[src/rtl/tiny_cpu_pkg.sv]
// Shared encodings, FSM states and ALU operations for the tiny multi-cycle RV32I-subset core.
package tiny_cpu_pkg;

    localparam logic [6:0] OPC_OP     = 7'b0110011;
    localparam logic [6:0] OPC_OP_IMM = 7'b0010011;
    localparam logic [6:0] OPC_LUI    = 7'b0110111;
    localparam logic [6:0] OPC_BRANCH = 7'b1100011;
    localparam logic [6:0] OPC_JAL    = 7'b1101111;
    localparam logic [6:0] OPC_SYSTEM = 7'b1110011;

    localparam logic [2:0] F3_ADD  = 3'b000;
    localparam logic [2:0] F3_SLL  = 3'b001;
    localparam logic [2:0] F3_SLT  = 3'b010;
    localparam logic [2:0] F3_SLTU = 3'b011;
    localparam logic [2:0] F3_XOR  = 3'b100;
    localparam logic [2:0] F3_SR   = 3'b101;
    localparam logic [2:0] F3_OR   = 3'b110;
    localparam logic [2:0] F3_AND  = 3'b111;

    localparam logic [2:0] F3_BEQ = 3'b000;
    localparam logic [2:0] F3_BNE = 3'b001;
    localparam logic [2:0] F3_BLT = 3'b100;
    localparam logic [2:0] F3_BGE = 3'b101;

    localparam logic [6:0] F7_BASE   = 7'b0000000;
    localparam logic [6:0] F7_ALT    = 7'b0100000;
    localparam logic [6:0] F7_MULDIV = 7'b0000001;

    localparam logic [31:0] INSN_EBREAK = 32'h0010_0073;

    typedef enum logic [1:0] {
        S_FETCH,
        S_EXEC,
        S_HALT
    } state_t;

    typedef enum logic [3:0] {
        ALU_ADD,
        ALU_SUB,
        ALU_AND,
        ALU_OR,
        ALU_XOR,
        ALU_SLL,
        ALU_SRL,
        ALU_SRA,
        ALU_SLT,
        ALU_SLTU,
        ALU_MUL,
        ALU_PASSB
    } alu_op_t;

endpackage

[src/rtl/tiny_cpu_mc_if.sv]
// Instruction fetch port between the core (master) and the external ROM (slave).
interface tiny_cpu_mc_if #(
    parameter int AW = 4
);
    logic          imem_req;
    logic [AW-1:0] imem_addr;
    logic [31:0]   imem_rdata;
    logic          imem_valid;

    modport master (output imem_req, imem_addr, input imem_rdata, imem_valid);
    modport slave  (input imem_req, imem_addr, output imem_rdata, imem_valid);
endinterface

[src/rtl/tiny_cpu_alu.sv]
// Combinational ALU with branch-compare flags; the MUL path exists only when TINY_CPU_MUL_EN is defined.
module tiny_cpu_alu
    import tiny_cpu_pkg::*;
#(
    parameter int XLEN = 32
) (
    input  alu_op_t           i_op,
    input  logic [XLEN-1:0]   i_a,
    input  logic [XLEN-1:0]   i_b,
    output logic [XLEN-1:0]   o_result,
    output logic              o_eq,
    output logic              o_lt
);
    localparam int SHW = $clog2(XLEN);

    logic [SHW-1:0] w_shamt;
    logic           w_lt;
    logic           w_ltu;

    assign w_shamt = i_b[SHW-1:0];
    assign w_lt    = $signed(i_a) < $signed(i_b);
    assign w_ltu   = i_a < i_b;
    assign o_eq    = (i_a == i_b);
    assign o_lt    = w_lt;

    always_comb begin
        o_result = '0;
        case (i_op)
            ALU_ADD:   o_result = i_a + i_b;
            ALU_SUB:   o_result = i_a - i_b;
            ALU_AND:   o_result = i_a & i_b;
            ALU_OR:    o_result = i_a | i_b;
            ALU_XOR:   o_result = i_a ^ i_b;
            ALU_SLL:   o_result = i_a << w_shamt;
            ALU_SRL:   o_result = i_a >> w_shamt;
            ALU_SRA:   o_result = $signed(i_a) >>> w_shamt;
            ALU_SLT:   o_result = XLEN'(w_lt);
            ALU_SLTU:  o_result = XLEN'(w_ltu);
            ALU_PASSB: o_result = i_b;
`ifdef TINY_CPU_MUL_EN
            ALU_MUL:   o_result = i_a * i_b;
`endif
            default:   o_result = '0;
        endcase
    end
endmodule

[src/rtl/tiny_cpu_mc.sv]
// Multi-cycle RV32I-subset core: FETCH -> EXEC per instruction, one state per enabled cycle.
// Optional MUL support is selected with the TINY_CPU_MUL_EN macro.
module tiny_cpu_mc
    import tiny_cpu_pkg::*;
#(
    parameter  int XLEN      = 32,
    parameter  int NREGS     = 16,
    parameter  int ROM_DEPTH = 16,
    parameter  int LED_W     = 3,
    localparam int AW        = $clog2(ROM_DEPTH)
) (
    input  logic              CLK,
    input  logic              RST_N,
    input  logic              step_en,
    tiny_cpu_mc_if.master     imem,
    output logic [LED_W-1:0]  led,
    output logic              retire,
    output logic              halted,
    output logic              illegal,
    output logic [AW-1:0]     pc
);
    localparam int RW = (NREGS > 1) ? $clog2(NREGS) : 1;

    state_t            r_state;
    logic [AW-1:0]     r_pc;
    logic [31:0]       r_ir;
    logic [XLEN-1:0]   r_regs [NREGS];
    logic [LED_W-1:0]  r_led;
    logic              r_halted;
    logic              r_illegal;

    state_t            w_state_nxt;
    logic [6:0]        w_opc, w_f7;
    logic [4:0]        w_rd, w_rs1, w_rs2;
    logic [2:0]        w_f3;
    logic [XLEN-1:0]   w_rs1_val, w_rs2_val, w_imm_i, w_imm_u, w_alu_b, w_alu_res, w_wd;
    logic [31:0]       w_off;
    logic [AW-1:0]     w_pc_inc, w_pc_tgt, w_pc_next;
    alu_op_t           w_alu_op;
    logic              w_wr_en, w_wr_ok, w_ill, w_is_br, w_is_jal, w_is_ebreak, w_take;
    logic              w_eq, w_lt, w_unused;

    assign w_opc = r_ir[6:0];
    assign w_rd  = r_ir[11:7];
    assign w_f3  = r_ir[14:12];
    assign w_rs1 = r_ir[19:15];
    assign w_rs2 = r_ir[24:20];
    assign w_f7  = r_ir[31:25];

    assign w_imm_i = XLEN'($signed(r_ir[31:20]));
    assign w_imm_u = XLEN'($signed({r_ir[31:12], 12'b0}));
    assign w_off   = w_is_jal ? 32'($signed({r_ir[31], r_ir[19:12], r_ir[20], r_ir[30:21], 1'b0}))
                              : 32'($signed({r_ir[31], r_ir[7], r_ir[30:25], r_ir[11:8], 1'b0}));
    // The PC counts words, so byte offset bits [1:0] and anything above the PC width drop out.
    assign w_unused = ^{w_off[31:AW+2], w_off[1:0]};

    assign w_rs1_val = (w_rs1 != 5'd0 && 32'(w_rs1) < NREGS) ? r_regs[w_rs1[RW-1:0]] : '0;
    assign w_rs2_val = (w_rs2 != 5'd0 && 32'(w_rs2) < NREGS) ? r_regs[w_rs2[RW-1:0]] : '0;

    tiny_cpu_alu #(.XLEN(XLEN)) u_alu (
        .i_op     (w_alu_op),
        .i_a      (w_rs1_val),
        .i_b      (w_alu_b),
        .o_result (w_alu_res),
        .o_eq     (w_eq),
        .o_lt     (w_lt)
    );

    always_comb begin
        w_alu_op    = ALU_ADD;
        w_alu_b     = w_rs2_val;
        w_wr_en     = 1'b0;
        w_ill       = 1'b0;
        w_is_br     = 1'b0;
        w_is_jal    = 1'b0;
        w_is_ebreak = 1'b0;
        case (w_opc)
            OPC_OP: begin
                w_wr_en = 1'b1;
                case ({w_f7, w_f3})
                    {F7_BASE, F3_ADD}:  w_alu_op = ALU_ADD;
                    {F7_ALT,  F3_ADD}:  w_alu_op = ALU_SUB;
                    {F7_BASE, F3_SLL}:  w_alu_op = ALU_SLL;
                    {F7_BASE, F3_SLT}:  w_alu_op = ALU_SLT;
                    {F7_BASE, F3_SLTU}: w_alu_op = ALU_SLTU;
                    {F7_BASE, F3_XOR}:  w_alu_op = ALU_XOR;
                    {F7_BASE, F3_SR}:   w_alu_op = ALU_SRL;
                    {F7_ALT,  F3_SR}:   w_alu_op = ALU_SRA;
                    {F7_BASE, F3_OR}:   w_alu_op = ALU_OR;
                    {F7_BASE, F3_AND}:  w_alu_op = ALU_AND;
`ifdef TINY_CPU_MUL_EN
                    {F7_MULDIV, F3_ADD}: w_alu_op = ALU_MUL;
`endif
                    default: begin
                        w_ill   = 1'b1;
                        w_wr_en = 1'b0;
                    end
                endcase
            end
            OPC_OP_IMM: begin
                w_wr_en = 1'b1;
                w_alu_b = w_imm_i;
                case (w_f3)
                    F3_ADD:  w_alu_op = ALU_ADD;
                    F3_SLT:  w_alu_op = ALU_SLT;
                    F3_SLTU: w_alu_op = ALU_SLTU;
                    F3_XOR:  w_alu_op = ALU_XOR;
                    F3_OR:   w_alu_op = ALU_OR;
                    F3_AND:  w_alu_op = ALU_AND;
                    F3_SLL: begin
                        w_alu_op = ALU_SLL;
                        if (w_f7 != F7_BASE) begin
                            w_ill   = 1'b1;
                            w_wr_en = 1'b0;
                        end
                    end
                    default: begin
                        if (w_f7 == F7_BASE) w_alu_op = ALU_SRL;
                        else if (w_f7 == F7_ALT) w_alu_op = ALU_SRA;
                        else begin
                            w_ill   = 1'b1;
                            w_wr_en = 1'b0;
                        end
                    end
                endcase
            end
            OPC_LUI: begin
                w_wr_en  = 1'b1;
                w_alu_op = ALU_PASSB;
                w_alu_b  = w_imm_u;
            end
            OPC_BRANCH: begin
                case (w_f3)
                    F3_BEQ, F3_BNE, F3_BLT, F3_BGE: w_is_br = 1'b1;
                    default: w_ill = 1'b1;
                endcase
            end
            OPC_JAL: begin
                w_wr_en  = 1'b1;
                w_is_jal = 1'b1;
            end
            OPC_SYSTEM: begin
                if (r_ir == INSN_EBREAK) w_is_ebreak = 1'b1;
                else w_ill = 1'b1;
            end
            default: w_ill = 1'b1;
        endcase
    end

    always_comb begin
        w_take = 1'b0;
        case (w_f3)
            F3_BEQ:  w_take = w_eq;
            F3_BNE:  w_take = !w_eq;
            F3_BLT:  w_take = w_lt;
            F3_BGE:  w_take = !w_lt;
            default: w_take = 1'b0;
        endcase
    end

    assign w_pc_inc  = r_pc + AW'(1);
    assign w_pc_tgt  = r_pc + w_off[AW+1:2];
    assign w_pc_next = (w_is_jal || (w_is_br && w_take)) ? w_pc_tgt : w_pc_inc;
    assign w_wd      = w_is_jal ? XLEN'({w_pc_inc, 2'b00}) : w_alu_res;
    assign w_wr_ok   = w_wr_en && (w_rd != 5'd0) && (32'(w_rd) < NREGS);

    always_comb begin
        w_state_nxt   = r_state;
        imem.imem_req = 1'b0;
        retire        = 1'b0;
        case (r_state)
            S_FETCH: begin
                imem.imem_req = RST_N;
                if (step_en && imem.imem_valid) w_state_nxt = S_EXEC;
            end
            S_EXEC: begin
                retire = RST_N && step_en;
                if (step_en) w_state_nxt = w_is_ebreak ? S_HALT : S_FETCH;
            end
            default: w_state_nxt = S_HALT;
        endcase
    end

    always_ff @(posedge CLK) begin
        if (!RST_N) begin
            r_state   <= S_FETCH;
            r_pc      <= '0;
            r_ir      <= '0;
            r_led     <= '0;
            r_halted  <= 1'b0;
            r_illegal <= 1'b0;
            for (int i = 0; i < NREGS; i++) r_regs[i] <= '0;
        end else if (step_en) begin
            r_state <= w_state_nxt;
            if (r_state == S_FETCH && imem.imem_valid) r_ir <= imem.imem_rdata;
            if (r_state == S_EXEC) begin
                // EBREAK leaves the PC on its own word so the debug view shows where it stopped.
                if (w_is_ebreak) r_halted <= 1'b1;
                else r_pc <= w_pc_next;
                if (w_ill) r_illegal <= 1'b1;
                if (w_wr_ok) begin
                    r_regs[w_rd[RW-1:0]] <= w_wd;
                    r_led                <= w_wd[LED_W-1:0];
                end
            end
        end
    end

    assign imem.imem_addr = r_pc;
    assign pc             = r_pc;
    assign led            = r_led;
    assign halted         = r_halted;
    assign illegal        = r_illegal;
endmodule

[src/flat_wrapper.sv]
// flat-port wrapper written by rule: the top's interface ports become plain ports
module tiny_cpu_mc_flat import tiny_cpu_pkg::*;
#(
    parameter  int XLEN      = 32,
    parameter  int NREGS     = 16,
    parameter  int ROM_DEPTH = 16,
    parameter  int LED_W     = 3,
    localparam int AW        = $clog2(ROM_DEPTH)
)
  (CLK, RST_N, step_en, led, retire, halted, illegal, pc, imem_imem_req, imem_imem_addr, imem_imem_rdata, imem_imem_valid);
  tiny_cpu_mc_if #(.AW(4)) imem_i ();
  input  logic CLK;
  input  logic RST_N;
  input  logic step_en;
  output logic [LED_W-1:0] led;
  output logic retire;
  output logic halted;
  output logic illegal;
  output logic [AW-1:0] pc;
  output wire logic [$bits(imem_i.imem_req)-1:0] imem_imem_req;
  output wire logic [$bits(imem_i.imem_addr)-1:0] imem_imem_addr;
  input wire logic [$bits(imem_i.imem_rdata)-1:0] imem_imem_rdata;
  input wire logic [$bits(imem_i.imem_valid)-1:0] imem_imem_valid;
  assign imem_imem_req = imem_i.imem_req;
  assign imem_imem_addr = imem_i.imem_addr;
  assign imem_i.imem_rdata = imem_imem_rdata;
  assign imem_i.imem_valid = imem_imem_valid;
  tiny_cpu_mc #(.XLEN(XLEN), .NREGS(NREGS), .ROM_DEPTH(ROM_DEPTH), .LED_W(LED_W)) u_core (.CLK(CLK), .RST_N(RST_N), .step_en(step_en), .imem(imem_i), .led(led), .retire(retire), .halted(halted), .illegal(illegal), .pc(pc));
endmodule
[config.mk]
export PLATFORM = ihp-sg13g2
export DESIGN_NAME = tiny_cpu_mc_flat
export DESIGN_NICKNAME = d
export VERILOG_FILES = /design/src/rtl/tiny_cpu_pkg.sv /design/src/rtl/tiny_cpu_mc_if.sv /design/src/rtl/tiny_cpu_alu.sv /design/src/rtl/tiny_cpu_mc.sv /design/src/flat_wrapper.sv
export SDC_FILE = /design/constraint.sdc
export NUM_CORES = 2
export LEC_CHECK = 0
export BUFFER_PORTS_ARGS = -buffer_cell sg13g2_buf_4
export CAP_MARGIN = 40
export CELL_PAD_IN_SITES_DETAIL_PLACEMENT = 1
export CELL_PAD_IN_SITES_GLOBAL_PLACEMENT = 2
export CORE_ASPECT_RATIO = 0.6
export CORE_MARGIN = 30
export CORE_UTILIZATION = 33
export DETAILED_ROUTE_END_ITERATION = 7
export HOLD_SLACK_MARGIN = 0.02
export PLACE_DENSITY = 0.73
export SLEW_MARGIN = 5
export SYNTH_ARGS = -nofsm -noshare
export SYNTH_HDL_FRONTEND = slang
export SYNTH_SLANG_ARGS = --single-unit
export TNS_END_PERCENT = 10
[constraint.sdc]
create_clock -name CLK -period 9.24 [get_ports CLK]
set_input_delay 1.848 -clock CLK [delete_from_list [all_inputs] [get_ports CLK]]
set_output_delay 1.848 -clock CLK [all_outputs]
set_load 0.01 [all_outputs]
==> flow_summary.json <==
{
  "status": "complete, but fails checks",
  "violations": "max-fanout violations",
  "seq_area_frac_synth_pct": 35.5,
  "worstMarginPinSlew_ns": 1.17,
  "cts-root-buf": "buf_16",
  "area.growth.synth_to_final_pct": 8.71,
  "core-area_sq_um": 221000,
  "viasPerCell": 7.15,
  "die_h_um": 425,
  "p_per_area_nw_per_um2": 74.9,
  "hold_violations": 0,
  "setup_ws_ns": 3.01,
  "hpwlAfterDp_um": 207000,
  "cts.sinks": 531,
  "path_cells": "buf_1 -> buf_1 -> buf_1 -> inv_1 -> buf_1 -> mux4_1 -> mux2_1 -> a21oi_1 -> buf_1 -> xnor2_1 -> or4_1 -> nor2_1 -> nand3b_1 -> and4_1 -> a221oi_1 -> o21ai_1 -> a21o_1 -> a21oi_1 -> xor2_1 -> a22oi_1 -> buf_1 -> o21ai_1",
  "io_buffers": 50,
  "gp_congestion": 0.574,
  "drt_wl_total_um": 253000,
  "rsz0062_at_grt": "no",
  "netlist_instances": 4632,
  "clock_latency_ns": 0.37,
  "fin_nets": 5240,
  "htree_levels": 4,
  "instances_no_fill": 5216,
  "cts_max_path_buffers": 3,
  "max_slew_margin_pct": 53.2,
  "dp_slack_ns": 3.18,
  "layout_commonest_cell": "o21ai_1",
  "grt_max_degree": 17,
  "cp_slowest_cell": "a22oi_1",
  "antenna_found_initial": 0,
  "numCtsBuffers": 84,
  "cp.arrival_ns": 6.46,
  "firstDrtPassIters": 5,
  "ys_ff_latch": 531,
  "start_util_pct": 33.2,
  "n_tap_cell": 0,
  "setup_violations": 0,
  "crit_type": "flop to flop",
  "layout_common_cells": "580 x o21ai_1, 556 x buf_1, 531 x dfrbpq_1, 531 x tiehi, 474 x nand3_1",
  "fin_tns_setup_ns": 0,
  "dp_cells": 5118,
  "drive_gt1_share_pct": 3.41,
  "p_total_mw": 5.97,
  "finalMaxSlewViolations": 0,
  "switchingPower_mw": 1.11,
  "grt_util_all_layers_pct": 11.2,
  "cts_setup_buffers": 0,
  "drc": 0,
  "worst-path-max-fanout": 8,
  "synth_top_area_share_pct": 35.5,
  "critical_path_buf_inv_count": 7,
  "drv_fanout": 1,
  "synth.area.top_cells": "dfrbpq_1 35%, mux4_1 10%, o21ai_1 7.2%",
  "diodes": 0,
  "grt_remaining_overflow": 0,
  "synth_top_area_cell": "dfrbpq_1",
  "cts_tree": "done",
  "pwr-share-seq_pct": 52.5,
  "drtIter0Drc": 2056,
  "ys_types": 38,
  "swShare_pct": 18.6,
  "ys.flop_type": "dfrbpq_1",
  "clk_pin_slew_worst_paths_ns": 0.03,
  "ctsHoldBuffers": 0,
  "rows": 96,
  "cp-end-kind": "flop",
  "wl_per_cell_um": 48.6,
  "die_area_sq_um": 284000,
  "die_w_um": 669,
  "fin_skew_ns": 0.0300,
  "yosys_warnings": 1,
  "clock.fmax_mhz": 160,
  "p_comb_share_pct": 8.2,
  "p_leak_nw": 8750,
  "cts_resized": 0,
  "first_global_vias": 39262,
  "io_pins": 51,
  "vias": 37301,
  "post-route-period-util_pct": 67.4,
  "p_int_mw": 4.85,
  "final_antenna_net_count": 0,
  "fill_cells": 15496,
  "min_period_ns": 6.23,
  "maxCapViolations": 0,
  "clkPwrFrac_pct": 39.3,
  "worstPathRequired_ns": 9.47,
  "start_kind": "flop",
  "slowest_delay_ns": 0.61,
  "cp_top_family": "buffers and inverters",
  "cp_common_cell": "buf_1",
  "holdCritPathClass": "flop to flop",
  "netlist_area_sq_um": 73400,
  "avgSynthCellArea_sq_um": 15.8,
  "peakVddDrop_v": 0.00253,
  "grt_pass1_wl_um": 352000
}
[power groups by stage]
stage          Clock (mW)  Combinational, mW  Sequential [mW]
3_5_place_dp            0              0.470             3.16
5_1_grt              2.44              0.515             3.14
2_1_floorplan           0              0.372             3.15
4_1_cts              2.35              0.472             3.14
3_3_place_gp            0              0.469             3.16
6_report             2.35              0.488             3.14
[synthesized netlist by cell type, types with 6 or more instances]
cell type  count
a21oi_1      256
nor3_1        58
inv_1         90
mux4_1       200
nor2_1       254
o21ai_1      580
or3_1         11
or4_1          9
xor2_1        28
mux2_1       258
buf_4         75
xnor2_1       45
nor2b_1       36
nor3_2         6
nand3_1      474
buf_16         6
a221oi_1     114
nand3b_1      18
a22oi_1       84
buf_8         57
nand2_1      307
a21o_1       155
or2_1         49
and3_1       111
nor4_1        19
nand4_1       13
nand2b_1     131
nand2_2        6
dfrbpq_1     531
buf_2        135
and4_1        12
buf_1        379
nor4_2         9
and2_1       108
[final cells by class]
type                       instances  area [sq um]  share of cell area, %
tie                              531          3850                   4.83
sequential                       531         26000                   32.6
inverter                          94           519                  0.651
timing repair buffer             608          4780                   5.99
multi-input combinational       3354         40200                   50.3
clock buffer                      98          4450                   5.57
[state kept, by name (all words and copies together), names as in the netlist, named ones only]
signal and count:
u_core.r_regs 480, u_core.r_ir 32, u_core.imem.imem_addr 4, u_core.led 3, u_core.r_state 2, u_core.halted 1, u_core.illegal 1
[kinds of logic after synthesis]
family                    Yosys count  share of synthesized area (%)
other                               1                        0.00989
xor gates and xnor gates           73                           1.44
AOI/OAI and AO/OA                1191                           16.6
DFF                               531                           35.5
and+or+nand+nor                  1632                           20.0
muxes                             458                           16.8
buffers and inverters             746                           9.81
[metrics by stage]
| stage | hold slack (ns) | cell area [sq um] | util, % |
|---|---|---|---|
| final | 0.295 | 79800 | 36.1 |
| after global placement | 0.285 | 75300 | 34.1 |
| after floorplan | 0.274 | 77200 | - |
| after detailed placement | 0.293 | 75300 | 34.1 |
| after global routing | 0.314 | 79800 | 36.1 |
| after CTS | 0.300 | 79800 | 36.1 |
[worst paths after layout]
kind | startpoint | end | slack, ns | cells past startpoint
max reg2reg | flop | u_core.r_regs[3][23] | 3.01 | 22
min | u_core.illegal | u_core.illegal | 0.30 | 2
max | flop | u_core.r_regs[3][23] | 3.01 | 22
min reg2reg | u_core.illegal | u_core.illegal | 0.30 | 2
[worst reg2reg max path, delay by kind of cell (launching register included)]
kind	cells	stage delay, ns
buf+inv	7	2.18
compound gates	7	1.82
flops	1	0.24
simple gates	4	0.90
mux	2	0.61
xor+xnor	2	0.34
[layer usage]
metal / GRT usage, % / share of wire (%) / vias to the layer above / wire length [um]
Metal4: 0.230 / 2.6 / 109 / 6710
Metal5: 0.379 / 1.2 / - / 2990
Metal1: - / - / 17795 / -
Metal3: 23.4 / 57 / 1016 / 144000
Metal2: 20.2 / 39 / 18381 / 99600
No activity file was read; power rests on OpenSTA's default activity.
